===== config.mk =====
export PLATFORM = ihp-sg13g2
export DESIGN_NAME = uart_sample_framer
export DESIGN_NICKNAME = d
export VERILOG_FILES = /design/src/rtl/uart_sample_framer.sv
export SDC_FILE = /design/constraint.sdc
export NUM_CORES = 1
export LEC_CHECK = 0
export ABC_CLOCK_PERIOD_IN_PS = 1600
export BUFFER_PORTS_ARGS = -buffer_cell sg13g2_buf_2
export CAP_MARGIN = 20
export CORE_MARGIN = 25
export CORE_UTILIZATION = 50
export CTS_BUF_LIST = sg13g2_buf_8
export CTS_CLUSTER_SIZE = 5
export DETAILED_ROUTE_END_ITERATION = 16
export PLACE_DENSITY_LB_ADDON = 0.25
export SLEW_MARGIN = 20
export SYNTH_ARGS = -nofsm -noshare
export SYNTH_HDL_FRONTEND = slang
export SYNTH_SLANG_ARGS = --single-unit

===== constraint.sdc =====
create_clock -name i_clk -period 1.6 [get_ports i_clk]
set_clock_uncertainty 0.1 [all_clocks]
set_input_delay 0.08 -clock i_clk [delete_from_list [all_inputs] [get_ports i_clk]]
set_output_delay 0.08 -clock i_clk [all_outputs]
set_load 0.03 [all_outputs]

===== src/rtl/uart_sample_framer.sv =====
// uart_sample_framer: buffers I/Q sample pairs in a FIFO and serialises each
// pair into a 6-byte frame (SYNC, I_hi, I_lo, Q_hi, Q_lo, CHK) over a
// stb/data/ack byte handshake. Samples arriving while full are dropped and counted.
module uart_sample_framer #(
  parameter int unsigned SAMPLE_WIDTH = 12,
  parameter int unsigned FIFO_DEPTH   = 16,
  parameter logic [7:0]  SYNC_BYTE    = 8'hA5
) (
  input  logic                          i_clk,
  input  logic                          i_rst_n,
  input  logic                          i_valid,
  input  logic [SAMPLE_WIDTH-1:0]       i_sample_i,
  input  logic [SAMPLE_WIDTH-1:0]       i_sample_q,
  output logic                          o_stb,
  output logic [7:0]                    o_data,
  input  logic                          i_ack,
  output logic [$clog2(FIFO_DEPTH):0]   o_fifo_level,
  output logic [15:0]                   o_drop_count,
  output logic                          o_busy
);

  localparam int unsigned PW = $clog2(FIFO_DEPTH);
  localparam int unsigned LW = PW + 1;

  typedef enum logic {S_IDLE, S_SEND} state_t;

  state_t                    state, state_n;
  logic [2*SAMPLE_WIDTH-1:0] mem [FIFO_DEPTH];
  logic [PW-1:0]             wr_ptr, rd_ptr;
  logic [LW-1:0]             level_n;
  logic [15:0]               frm_i, frm_q;
  logic [2:0]                idx;
  logic                      pop, push, advance, last;

  function automatic logic [15:0] sext(input logic [SAMPLE_WIDTH-1:0] s);
    logic [15:0] r;
    r = {16{s[SAMPLE_WIDTH-1]}};
    r[SAMPLE_WIDTH-1:0] = s;
    return r;
  endfunction

  function automatic logic [7:0] frame_byte(input logic [2:0] k,
                                            input logic [15:0] fi,
                                            input logic [15:0] fq);
    logic [7:0] b;
    b = '0;
    case (k)
      3'd0:    b = SYNC_BYTE;
      3'd1:    b = fi[15:8];
      3'd2:    b = fi[7:0];
      3'd3:    b = fq[15:8];
      3'd4:    b = fq[7:0];
      3'd5:    b = fi[15:8] ^ fi[7:0] ^ fq[15:8] ^ fq[7:0];
      default: b = '0;
    endcase
    return b;
  endfunction

  // Next-state, pop/advance decisions, FIFO push and next level.
  always_comb begin
    state_n = state;
    pop     = 1'b0;
    advance = 1'b0;
    last    = (idx == 3'd5);
    case (state)
      S_IDLE: begin
        if (o_fifo_level != '0) begin
          pop     = 1'b1;
          state_n = S_SEND;
        end
      end
      S_SEND: begin
        if (i_ack) begin
          if (!last)                    advance = 1'b1;
          else if (o_fifo_level != '0)  pop     = 1'b1;
          else                          state_n = S_IDLE;
        end
      end
      default: state_n = S_IDLE;
    endcase
    // A pop in the same cycle frees a slot, so a full FIFO still accepts.
    push = i_valid && ((o_fifo_level != LW'(FIFO_DEPTH)) || pop);
    case ({push, pop})
      2'b10:   level_n = o_fifo_level + LW'(1);
      2'b01:   level_n = o_fifo_level - LW'(1);
      default: level_n = o_fifo_level;
    endcase
  end

  // State register.
  always_ff @(posedge i_clk) begin
    if (!i_rst_n) state <= S_IDLE;
    else          state <= state_n;
  end

  // FIFO storage; contents need no reset since pointers gate validity.
  always_ff @(posedge i_clk) begin
    if (push) mem[wr_ptr] <= {i_sample_q, i_sample_i};
  end

  // FIFO pointers, level, drop counter and busy flag.
  always_ff @(posedge i_clk) begin
    if (!i_rst_n) begin
      wr_ptr       <= '0;
      rd_ptr       <= '0;
      o_fifo_level <= '0;
      o_drop_count <= '0;
      o_busy       <= 1'b0;
    end else begin
      if (push) wr_ptr <= wr_ptr + PW'(1);
      if (pop)  rd_ptr <= rd_ptr + PW'(1);
      o_fifo_level <= level_n;
      if (i_valid && !push && (o_drop_count != '1))
        o_drop_count <= o_drop_count + 16'd1;
      // Computed from next values so busy lines up with registered state/level.
      o_busy <= (state_n != S_IDLE) || (level_n != '0);
    end
  end

  // Frame register and byte output; popping loads B0 directly so frames run back-to-back.
  always_ff @(posedge i_clk) begin
    if (!i_rst_n) begin
      o_stb  <= 1'b0;
      o_data <= '0;
      idx    <= '0;
      frm_i  <= '0;
      frm_q  <= '0;
    end else if (pop) begin
      frm_i  <= sext(mem[rd_ptr][SAMPLE_WIDTH-1:0]);
      frm_q  <= sext(mem[rd_ptr][2*SAMPLE_WIDTH-1:SAMPLE_WIDTH]);
      o_stb  <= 1'b1;
      o_data <= SYNC_BYTE;
      idx    <= '0;
    end else if (advance) begin
      o_data <= frame_byte(idx + 3'd1, frm_i, frm_q);
      idx    <= idx + 3'd1;
    end else if (state_n == S_IDLE) begin
      o_stb  <= 1'b0;
    end
  end

endmodule


# Word-level counts from Yosys, hierarchy flattened

Memory sizes are Yosys's and may differ from the RTL's. A register that Yosys moved wholly into a read port is not among the register bits.
Cells that the tools add are included.
Widths: inputs -> output; s select.

Bitwise logic cells: 5
Reduce and logical (&&, ||, !) cells: 13
Equal/unequal tests: 12
Muxes and demuxes: 19
Add/subtract/negate cells: 6

Operators by type and width:

| cell                  | number |
|---|---|
| $pmux 8 s6            | 1 |
| $xor 8x8->8           | 3 |
| $add 16x1->16 const B | 1 |
| $mux 8                | 2 |
| $ne 16x16->1 const B  | 1 |
| $mux 1                | 13 |
| $pmux 5 s2            | 1 |
| $reduce_bool 5->1     | 2 |
| $eq 3x3->1 const B    | 3 |
| $add 4x1->4 const B   | 2 |
| $eq 3x2->1 const B    | 2 |
| $add 5x1->5 const B   | 1 |
| $ne 5x5->1 const B    | 1 |
| $sub 5x1->5 const B   | 1 |
| $pmux 1 s2            | 2 |
| $add 3x1->3 const B   | 1 |
| $eq 3x1->1 const B    | 1 |
| $logic_and 1x1->1     | 3 |
| $logic_not 3->1       | 1 |
| $eq 2x1->1 const B    | 1 |
| $eq 2x2->1 const B    | 1 |
| $logic_not 1->1       | 2 |
| $logic_or 1x1->1      | 2 |
| $ne 2x1->1 const B    | 1 |
| other kinds (5)       | 6 |

Input port bits: 28
Word-level logic and storage cells: 66
Memories: 1
Bits in writable memories: 384
Bits in registers: 43

Memory list:

| name | depth | width | rd ports | clocked after Yosys merged registers in | write ports | line | RTL |
|---|---|---|---|---|---|---|---|
| mem  | 16    | 24    | 1        | 1                                       | 1           | 28   | `logic [2*SAMPLE_WIDTH-1:0] mem [FIFO_DEPTH];` |

# Depth between registers and ports, before layout

Gate-level depths: netlist of the first run.

Depth in word-level cells: 11
Gate-level depth with buffers: 10
Mapped depth without buffers: 5

# Worst setup path before layout of the first run

OpenSTA, ideal clock, no wires.

Path type: flip-flop to flip-flop
From: register o_fifo_level[2]
To: memory mem[3][10] (netlist bit)
Path slack: 58 ps
Data arrival time: 1321 ps
Clock period less this slack: 1542 ps
Buffers on the path: 5
Stages on the path, launching flop included: 11
Library setup time: 122 ps
Cell sequence: dfrbpq_1 > buf_8 > nor4_2 > buf_8 > nand2_2 > o21ai_1 > buf_4 > or3_1 > buf_8 > buf_8 > mux2_1

Word-level cells in the longest chain between the ends: 9
Elaborated cells between the ends (all ways): 10

RTL lines:

| element                        | line   | RTL |
|---|---|---|
| from (decl)                    | 17     | `output logic [$clog2(FIFO_DEPTH):0] o_fifo_level,` |
| from (signal assigned)         | 112    | `o_fifo_level <= level_n;` |
| $reduce_bool 5->1              | 67, 75 |  |
| $mux 1                         | 67, 75 |  |
| $mux 1                         | 74     | `if (!last) advance = 1'b1;` |
| $mux 1                         | 73     | `if (i_ack) begin` |
| $pmux 1 s2                     | 65     | `case (state)` |
| $logic_or 1x1->1 *             | 82     | `push = i_valid && ((o_fifo_level != LW'(FIFO_DEPTH)) \|\| pop);` |
| $logic_and 1x1->1 *            | 82     |  |
| $mux 1 *                       | 98     | `if (push) mem[wr_ptr] <= {i_sample_q, i_sample_i};` |
| $mux 1 (not written as such) * | 98     |  |
| to (decl)                      | 28     |  |

Mark *: on every way between the ends. The rest lies on a longest branch, timed or not.

# Final worst setup path of the first run

From: input port i_ack
To: memory mem[12][13] (netlist bit)

Word-level cells in the longest chain between the ends: 6

RTL lines:

| element                      | line | RTL |
|---|---|---|
| from (decl)                  | 16   | `input logic i_ack,` |
| $mux 1                       | 73   |  |
| $pmux 1 s2                   | 65   |  |
| $logic_or 1x1->1             | 82   |  |
| $logic_and 1x1->1            | 82   |  |
| $mux 1                       | 98   |  |
| $mux 1 (not written as such) | 98   |  |

No other way between the ends.

==> flow_summary_export.csv, run 1 <==
group,metric,value,unit
pwr,vdd_ir_drop_max,7.76,mV
cts,insertion_delay,0.36,ns
min_path,min_from,"i_sample_q[0]",
global_routing,grt_usage,8.20,%
critical_path,path_class,"input pin to flip-flop",
floorplanning,dieArea,0.109,sq mm
routing,avgRoutedWirePerCell,31.1,microns
pwr,p_leak,2230,nW
critical_path,worstSetupStartpointType,"input pin",
routing,drt-pass1-iter-count,4,
synth,avgSynthCellArea,26.6,sq um
floorplanning,rows,73,
synth,yosys.area_share.simple,4.55,%
place,port_buffers,58,
status,status,"complete, but fails checks",
synth,synthMuxAreaShare,30.3,%
cells_and_area,synthToLayoutAreaGrowth,19.2,%
min_path,min-delay-path-class,"input pin to flip-flop",
timing,worstMarginPinSlew,0.359,ns
cells_and_area,drive_gt1_share,13.7,%
routing,wl_metal2,35.4,mm
synth,synth_cell_types,35,
synth,yosys-top-cells-area,"dfrbpq_1, mux2_1, mux4_1",
cts,cts_inserted_buffers,108,
critical_path,worst-r2r-setup-slack,0.07,ns
routing,drt_iter0_markers,557,
routing,finalWirelength,67.6,mm
critical_path,cp-end-kind,"flip-flop",
global_routing,grt.overflow.total,0,
timing,fanout_violations,1,
timing,min_period,1.54,ns
timing,finalCritPeriodShare,96.2,%
timing,drv_slew,0,
synth,ys_seq_elements,451,
critical_path,reg2regPathDepth,8,
synth,synth_most_common_cell,"dfrbpq_1",
synth,synth_warnings,1,
global_routing,grt_pass1_wl,104,mm
synth,yosysSeqAreaShare,56.3,%
global_routing,grt_max_degree,17,
synth,synth-compound-area-share,1.92,%
cells_and_area,nets,2199,
timing,setup_tns,0,ns
critical_path,crit_required,1.72,ns
synth,synthFlopType,"dfrbpq_1",
synth,synth_commonest_cells,"dfrbpq_1, mux2_1, mux4_1",
pwr,p_per_area,675,mW/mm^2
cts,cts_tree,"built",
routing,ant_nets,0,
cts,cts.clk_slew.worst_paths,0.03,ns
floorplanning,start_util,50.9,%
floorplanning,core-area,0.0771,sq mm
cts,htreeDepth,4,
global_routing,grt_pass1_vias,14100,
synth,yosysTopAreaCellShare,56.3,%
synth,yosys.area.top_type,"dfrbpq_1",
status,failed_checks,"fanout limit",
floorplanning,die_w,330,microns
critical_path,r2r-end,"mem[0][4]$_DFFE_PP_",
floorplanning,io_pins,59,
cts,cts.path.max_buffers,3,
floorplanning,die_h,330,microns
synth,synth-xor-area-share,1.04,%
cells_and_area,final_util,60.6,%
synth,syn_area,0.0392,sq mm
place,dp_hpwl,50.7,mm
min_path,min_to,"mem[0][12]$_DFFE_PP_",
routing,wl_metal4,624,microns
critical_path,rr_startpoint,"idx[0]$_SDFFE_PP0P_",
synth,synth_comb_area_leader,"multiplexers",
timing,slew-limit-headroom,85.7,%
routing,wl_metal3,31.6,mm
place,place_congestion,0.508,
timing,rsz0062_at_grt,"yes",
flow_run,drv_cap,0,
min_path,whs_path_depth,3,
synth,netlist_instances,1472,
routing,drc,0,
routing,avgViaCountPerCell,5.84,
cells_and_area,diodes,0,
timing,setup_viol,0,
global_routing,antenna_found_initial,0,
floorplanning,well_tap_count,0,
timing,hold_viol,0,
cts,cts_root_buf,"buf_8",
routing,vias,12700,
timing,fmax,650,MHz
cts,cts_num_sinks,451,
critical_path,worstPathMaxFanout,6,
critical_path,worstPathArrival,1.66,ns
repair_timing:
| action | in CTS | in global routing |
|---|---|---|
| gates resized for setup | 4 | 18 |
| hold buffers | 27 | 0 |
| endpoints found under the setup margin | 7 | 141 |
| setup buffers | 0 | 7 |
| pin swaps | 0 | 5 |
| hold endpoints to repair | 229 | 0 |
how the worst max path moves through the flow:
stage | end | startpoint
global route | mem[12][13]$_DFFE_PP_ | o_fifo_level[3]$_SDFF_PN0_
CTS | o_drop_count[14]$_SDFFE_PN0P_ | o_fifo_level[3]$_SDFF_PN0_
floorplan | mem[3][10]$_DFFE_PP_ | o_fifo_level[2]$_SDFF_PN0_
global placement | mem[2][19]$_DFFE_PP_ | i_ack
detailed placement | mem[2][22]$_DFFE_PP_ | i_ack
finish | mem[12][13]$_DFFE_PP_ | i_ack
layout make-up:
type                    instances  area (sq um)
fillers                      3617         30400
flip-flops and latches        451         22100
multi-input cells             824         14900
repair buffers                319          3720
tie cells                     451          3270
clock buffers                 114          2690
inverters                      16          87.1
clock inverters                 1          5.44
kinds of logic (layout without fill, tap and decap cells):
logic type                count (synthesis)  count (layout)
muxes                                   522             522
and+or+nand+nor                         200             200
other                                     1             451
AOI/OAI and AO/OA                        74              74
buffers and inverters                   196             450
xor gates and xnor gates                 28              28
DFF                                     451             451
layout by cell type, fill, tap and decap left out, types with 5 or more instances in the layout:
cell type	n
dfrbpq_1	450
buf_4	30
inv_1	17
a21oi_1	42
tiehi	451
mux2_1	401
nand3_1	37
and3_1	6
nor3_1	15
xnor2_1	20
mux4_1	121
dlygate4sd3_1	27
buf_8	157
and2_1	15
o21ai_1	15
or3_1	5
xor2_1	8
nor2b_1	6
buf_1	124
nor2_1	46
a221oi_1	11
buf_2	93
nand2_1	42
worst max-delay path: stages:
cell and delay [ns]:
dlygate4sd3_1 0.35, buf_2 0.09, nor2b_1 0.12, a21o_2 0.16
buf_1 0.10, o21ai_1 0.14, nor2_1 0.17, buf_8 0.14
buf_2 0.13, mux2_1 0.19
routing by layer:
layer   global-route usage [%]  vias to the layer above  part of all wire, %
Metal5                       0                        -                    0
Metal4                       0                        0                 0.92
Metal3                    14.0                      110                   47
Metal2                    19.2                     5813                   52
Metal1                       -                     6774                    -
registers in the layout, summed over array words and instances (netlist names):
name,count
mem,384
o_drop_count,16
frm_i,12
frm_q,12
o_data,8
o_fifo_level,5
rd_ptr,4
wr_ptr,4
idx,3
o_busy,1
o_stb,1
state,1
stage by stage:
step | cells | hold WS [ns] | power, mW | setup WS (ns) | area [sq um]
floorplan | 1922 | 0.107 | 22.0 | 0.0575 | 42500
global placement | 2027 | 0.187 | 23.0 | -0.0401 | 43400
detailed placement | 2027 | 0.181 | 23.2 | -0.0139 | 43400
CTS | 2169 | 0.159 | 31.6 | 0.00159 | 46600
global route | 2176 | 0.156 | 32.6 | -0.0317 | 46700
finish | 2176 | 0.198 | 31.5 | 0.0606 | 46700
power breakdown:
| part | total, mW | internal (mW) | switching [mW] |
|---|---|---|---|
| Clock | 8.43 | 5.21 | 3.22 |
| Combinational | 5.40 | 3.04 | 2.35 |
| Sequential | 17.7 | 17.1 | 0.577 |
| Total | 31.5 | 25.4 | 6.15 |
(Power assumes the default switching activity.)
==> run 2, diff against run 1 <==
--- a/config.mk
+++ b/config.mk
@@ -5,6 +5,7 @@
 export SDC_FILE = /design/constraint.sdc
 export NUM_CORES = 1
 export LEC_CHECK = 0
+export ABC_AREA = 1
 export ABC_CLOCK_PERIOD_IN_PS = 1600
 export BUFFER_PORTS_ARGS = -buffer_cell sg13g2_buf_2
 export CAP_MARGIN = 20
==> flow_summary_export.csv, run 2 <==
group,metric,value,unit
timing,worstMarginPinSlew,0.300,ns
critical_path,path_class,"flip-flop to flip-flop",
cts,htreeDepth,4,
routing,avgViaCountPerCell,5.83,
routing,ant_nets,0,
global_routing,grt_pass1_vias,19100,
pwr,p_leak,1980,nW
place,dpl_cell_area,0.0457,sq mm
synth,synth-xor-area-share,1.11,%
synth,avgSynthCellArea,16.5,sq um
synth,synth-compound-area-share,16.5,%
synth,synth_most_common_cell,"nand2_1",
pwr,total_power,34.0,mW
floorplanning,die_h,330,microns
timing,min_period,1.81,ns
cells_and_area,final_cells,3301,
synth,synthMuxAreaShare,0.139,%
synth,ys_seq_elements,451,
synth,netlist_instances,2377,
synth,yosysSeqAreaShare,56.4,%
cells_and_area,mostFrequentLayoutCell,"tiehi",
cells_and_area,nets,3321,
synth,synth_cell_types,34,
timing,fin_ws,-0.213,ns
floorplanning,start_util,50.8,%
pwr,switchingPower,8.27,mW
floorplanning,dieArea,0.109,sq mm
cts,cts.clk_slew.worst_paths,0.03,ns
cts,cts_tree,"built",
routing,drt_iter0_markers,1239,
timing,hold_viol,0,
cells_and_area,drive_gt1_share,16.2,%
timing,setup_tns,-43.74,ns
place,dp.cells,3084,
global_routing,grt_usage,10.5,%
timing,finalCritPeriodShare,113,%
critical_path,worstPathArrival,1.93,ns
status,failed_checks,"fanout limit, setup timing",
synth,synth_warnings,1,
floorplanning,core-area,0.0771,sq mm
timing,drv_slew,0,
cells_and_area,final_cell_area,0.0513,sq mm
timing,fanout_violations,1,
critical_path,path_buf_inv,8,
synth,yosysTopAreaCellShare,56.4,%
cells_and_area,reg_top3,"mem: 384 flops, o_drop_count: 16 flops",
timing,fmax,551,MHz
cells_and_area,final_cell_mix,"tiehi, o21ai_1, dfrbpq_1, nand2_1, buf_1",
pwr,p_comb_share,22.3,%
global_routing,antenna_found_initial,0,
cells_and_area,diodes,0,
pwr,power.internal,25.7,mW
critical_path,cpPeakStageDelay,0.20,ns
critical_path,crit_family,"buffers and inverters",
floorplanning,rows,73,
critical_path,worstSetupStartpointType,"flip-flop",
place,dp_slack,-0.169,ns
min_path,min-delay-path-class,"input pin to flip-flop",
critical_path,slowest_stage,"dfrbpq_2",
timing,setup_viol,408,
pwr,seqPwrFrac,52.6,%
place,dp_hpwl,64.9,mm
synth,synth_comb_area_leader,"simple AND/OR/NAND/NOR gates",
global_routing,grt_pass1_wl,134,mm
pwr,vdd_ir_drop_max,13.0,mV
synth,synthFlopType,"dfrbpq_1",
cts,insertion_delay,0.36,ns
synth,yosys.area.top_type,"dfrbpq_1",
place,port_buffers,58,
floorplanning,io_pins,59,
cts,cts_inserted_buffers,108,
routing,avgRoutedWirePerCell,27.1,microns
critical_path,cp_cell_sequence,"inv_4 > nor2_2 > nand2_2 > o21ai_1 > buf_1 > inv_2 > nand3_1 > nand2_2 > inv_1 > nand2_2 > nor2_1 > buf_2 > nand2_2 > buf_4 > buf_8 > buf_2 > o21ai_1",
routing,drt-pass1-iter-count,5,
status,status,"complete, but fails checks",
routing,vias,19200,
flow_run,drv_cap,0,
pwr,pwr-share-clk,25.0,%
timing,slew-limit-headroom,88.0,%
cts,cts.path.max_buffers,3,
synth,yosys-top-cells-area,"dfrbpq_1, o21ai_1, nand2_1",
cts,cts_root_buf,"buf_8",
place,place_congestion,0.514,
cts,cts_num_sinks,451,
pwr,p_per_area,662,mW/mm^2
cells_and_area,synthToLayoutAreaGrowth,31.1,%
critical_path,crit_required,1.72,ns
global_routing,grt_max_degree,17,
timing,rsz0062_at_grt,"yes",
routing,finalWirelength,89.4,mm
global_routing,grt.overflow.total,0,
cells_and_area,max_flop_register,"mem",
critical_path,worstPathMaxFanout,4,
critical_path,cpMostUsedCell,"nand2_2",
synth,yosys.area_share.simple,19.2,%
critical_path,cp-end-kind,"flip-flop",
synth,syn_area,0.0391,sq mm
floorplanning,well_tap_count,0,
cells_and_area,largest_reg_flops,384,
routing,drc,0,
synth,synth_commonest_cells,"nand2_1, dfrbpq_1, o21ai_1",
pwr,switching_share,24.3,%
floorplanning,die_w,330,microns
==> run 2: timing repair <==
item / 4_1_cts / 5_1_grt
setup buffers: 48 / 37
hold buffers: 22 / 1
endpoints found under the hold margin: 88 / 8
endpoints found under the setup margin: 304 / 439
pin swaps: 9 / 16
resized for setup: 84 / 123
==> run 2: layout make-up <==
type	count	area [sq um]
clock inverter	4	21.8
timing repair buffer	568	8090
clock buffer	114	2690
sequential	451	22100
fill	3679	25800
tie	451	3270
inverter	80	483
multi-input combinational	1633	14600
==> run 2: worst reg2reg max path, stage delays in order (launching register included) <==
cell and delay [ns]:
dfrbpq_2 0.20, inv_4 0.03, nor2_2 0.07, nand2_2 0.06
o21ai_1 0.12, buf_1 0.11, inv_2 0.03, nand3_1 0.06
nand2_2 0.09, inv_1 0.07, nand2_2 0.07, nor2_1 0.08
buf_2 0.12, nand2_2 0.08, buf_4 0.12, buf_8 0.08
buf_2 0.09, o21ai_1 0.12
==> run 2: final timing paths <==
| kind | start | endpoint | slack [ns] | cells after the start |
|---|---|---|---|---|
| worst min register to register | mem[1][21]$_DFFE_PP_ | mem[1][21]$_DFFE_PP_ | 0.18 | 2 |
| worst max-delay path | idx[0]$_SDFFE_PP0P_ | mem[3][12]$_DFFE_PP_ | -0.21 | 17 |
| worst min-delay path | i_sample_i[2] | mem[1][2]$_DFFE_PP_ | 0.05 | 4 |
| worst max register to register | idx[0]$_SDFFE_PP0P_ | mem[3][12]$_DFFE_PP_ | -0.21 | 17 |
==> run 2: kinds of logic after synthesis <==
kind of cell / after synthesis
and+or+nand+nor: 927
AOI/OAI and AO/OA: 673
DFF: 451
buffers and inverters: 292
xor gates and xnor gates: 30
muxes: 3
other: 1
==> run 2: metrics by stage <==
stage | hold WS [ns] | util, %
2_1_floorplan | 0.0794 | -
3_3_place_gp | 0.174 | 59.3
3_5_place_dp | 0.177 | 59.3
4_1_cts | -0.205 | 64.9
5_1_grt | 0.0259 | 66.6
6_report | 0.0452 | 66.6
==> run 2: layer usage <==
| layer | routed length (microns) | vias up | GRT usage, % |
|---|---|---|---|
| Metal1 | - | 9790 | - |
| Metal2 | 44800 | 8875 | 25.1 |
| Metal3 | 40400 | 560 | 17.4 |
| Metal4 | 4160 | 6 | 0.441 |
| Metal5 | 15 | - | 0 |
==> run 2: power by group through the flow <==
stage	clock, mW	sequential (mW)	combinational [mW]
3_3_place_gp	0	18.0	6.80
6_report	8.51	17.9	7.58
2_1_floorplan	0	17.9	3.96
5_1_grt	9.00	18.0	8.34
4_1_cts	8.51	17.9	7.20
3_5_place_dp	0	18.0	6.95
==> run 3, diff against run 2 <==
--- a/config.mk
+++ b/config.mk
@@ -5,8 +5,7 @@
 export SDC_FILE = /design/constraint.sdc
 export NUM_CORES = 1
 export LEC_CHECK = 0
-export ABC_AREA = 1
-export ABC_CLOCK_PERIOD_IN_PS = 1600
+export ABC_CLOCK_PERIOD_IN_PS = 1500
 export BUFFER_PORTS_ARGS = -buffer_cell sg13g2_buf_2
 export CAP_MARGIN = 20
 export CORE_MARGIN = 25
==> constraint.sdc (replaced) <==
create_clock -name i_clk -period 1.5 [get_ports i_clk]
set_clock_uncertainty 0.1 [all_clocks]
set_input_delay 0.15 -clock i_clk [delete_from_list [all_inputs] [get_ports i_clk]]
set_output_delay 0.15 -clock i_clk [all_outputs]
set_load 0.03 [all_outputs]
==> flow_summary_export.csv, run 3 (synthesis results as in run 1) <==
group,metric,value,unit
cts,cts.path.max_buffers,3,
cells_and_area,reg_top3,"mem: 384 flops, o_drop_count: 16 flops",
global_routing,antenna_found_initial,0,
timing,min_period,1.59,ns
timing,fanout_violations,1,
pwr,switching_share,19.6,%
cts,cts_inserted_buffers,108,
critical_path,worstPathArrival,1.71,ns
cells_and_area,diodes,0,
cts,htreeDepth,4,
floorplanning,io_pins,59,
pwr,power.internal,27.3,mW
cells_and_area,mostFrequentLayoutCell,"tiehi",
pwr,pwr-share-clk,26.5,%
critical_path,worstSetupStartpointType,"flip-flop",
critical_path,path_class,"flip-flop to flip-flop",
timing,slew-limit-headroom,86.7,%
global_routing,grt_usage,8.47,%
global_routing,grt_max_degree,17,
timing,fin_ws,-0.0879,ns
cells_and_area,final_util,62.7,%
routing,vias,13000,
place,place_congestion,0.510,
routing,finalWirelength,70.2,mm
timing,fmax,630,MHz
cells_and_area,final_cell_mix,"tiehi, dfrbpq_1, mux2_1, buf_8, buf_1",
floorplanning,die_h,330,microns
place,port_buffers,58,
routing,drt_iter0_markers,706,
place,dp_hpwl,51.2,mm
cells_and_area,max_flop_register,"mem",
routing,drc,0,
routing,wl_metal2,38.2,mm
pwr,p_comb_share,18.0,%
floorplanning,rows,73,
cells_and_area,synthToLayoutAreaGrowth,23.2,%
floorplanning,well_tap_count,0,
pwr,p_leak,2190,nW
cells_and_area,nets,2238,
global_routing,grt.overflow.total,0,
critical_path,cp-end-kind,"flip-flop",
floorplanning,die_w,330,microns
cts,cts_num_sinks,451,
routing,avgViaCountPerCell,5.87,
global_routing,grt_pass1_vias,14100,
cts,hold_buffers,25,
critical_path,worstPathMaxFanout,8,
cells_and_area,drive_gt1_share,15.8,%
cells_and_area,final_cells,2218,
cts,cts_root_buf,"buf_8",
timing,worstMarginPinSlew,0.333,ns
timing,rsz0062_at_grt,"yes",
routing,wl_metal4,847,microns
routing,drt-pass1-iter-count,5,
place,dp_slack,-0.153,ns
pwr,total_power,34.0,mW
routing,wl_metal3,31.1,mm
pwr,p_per_area,704,mW/mm^2
timing,drv_slew,0,
timing,finalCritPeriodShare,106,%
pwr,switchingPower,6.66,mW
timing,hold_viol,5,
status,status,"complete, but fails checks",
pwr,vdd_ir_drop_max,13.4,mV
critical_path,crit_required,1.63,ns
floorplanning,core-area,0.0771,sq mm
timing,timing.hold.ws,-0.0515,ns
routing,avgRoutedWirePerCell,31.6,microns
status,failed_checks,"hold timing, fanout limit, setup timing",
timing,setup_viol,199,
flow_run,drv_cap,0,
cts,insertion_delay,0.35,ns
floorplanning,start_util,50.9,%
min_path,min-delay-path-class,"input pin to flip-flop",
global_routing,grt_pass1_wl,106,mm
cells_and_area,largest_reg_flops,384,
routing,ant_nets,0,
floorplanning,dieArea,0.109,sq mm
place,dp.cells,2035,
cts,cts.clk_slew.worst_paths,0.03,ns
cts,cts_tree,"built",
pwr,seqPwrFrac,55.5,%
[run 3: cell types whose count changed in the layout (fill, tap and decap cells not counted), moves of 99 or more]
cell      delta
mux4_1     +121
o21ai_1    -434
nand3_1    -125
buf_1      -105
nand2_1    -395
a21oi_1     -99
mux2_1     +398
nand2b_1   -121
[run 3: repair_timing]
action                                  CTS  global route
pin swaps                                 7            20
resized for setup                         4            65
endpoints found under the setup margin  276           380
setup buffers                            15            29
endpoints found under the hold margin    89             5
[run 3: power by group through the flow]
stage                     Combinational [mW]  Clock (mW)  Sequential [mW]
after floorplan                         4.55           0             18.9
after global placement                  5.88           0             19.0
after detailed placement                5.96           0             19.0
after CTS                               6.04        9.06             18.9
after global routing                    6.59        9.57             19.0
final                                   6.13        8.99             18.9
[run 3: final cells by class]
type                       instances  area (sq um)
multi-input combinational        824         14900
clock buffer                     114          2690
sequential                       451         22100
fill                            3452         28800
tie                              451          3270
inverter                          16          87.1
timing repair buffer             358          5230
clock inverter                     4          21.8
[run 3: per-layer routing]
layer,up-vias,GRT usage (%),part of all wire [%]
Metal5,-,0,0.13
Metal4,6,0,1.2
Metal2,5992,21.0,54
Metal1,6862,-,-
Metal3,158,13.6,44
[run 3: worst paths after layout]
kind	startpoint	endpoint	slack, ns	depth (start not counted)
worst max-delay path	o_fifo_level[2]$_SDFF_PN0_	mem[4][1]$_DFFE_PP_	-0.09	10
worst min-delay path	i_sample_i[2]	mem[2][2]$_DFFE_PP_	-0.05	2
worst max register to register	o_fifo_level[2]$_SDFF_PN0_	mem[4][1]$_DFFE_PP_	-0.09	10
worst min register to register	o_data[6]$_SDFFE_PP0P_	o_data[6]$_SDFFE_PP0P_	0.20	2
[run 3: through the flow]
step           TNS (ns)  cell area [sq um]
2_1_floorplan         0              42500
3_5_place_dp     -18.83              44300
3_3_place_gp     -14.36              44300
5_1_grt          -34.17              48300
4_1_cts        -0.00720              47500
6_report          -7.74              48300
[run 3: critical path, cell delays in order (launching register included)]
cell and delay, ns:
dfrbpq_2 0.19, nor4_2 0.20, nand2_2 0.13, buf_2 0.11, o21ai_1 0.12, buf_2 0.13, buf_1 0.09, nor2_2 0.06
buf_8 0.12, buf_16 0.09, mux2_1 0.13
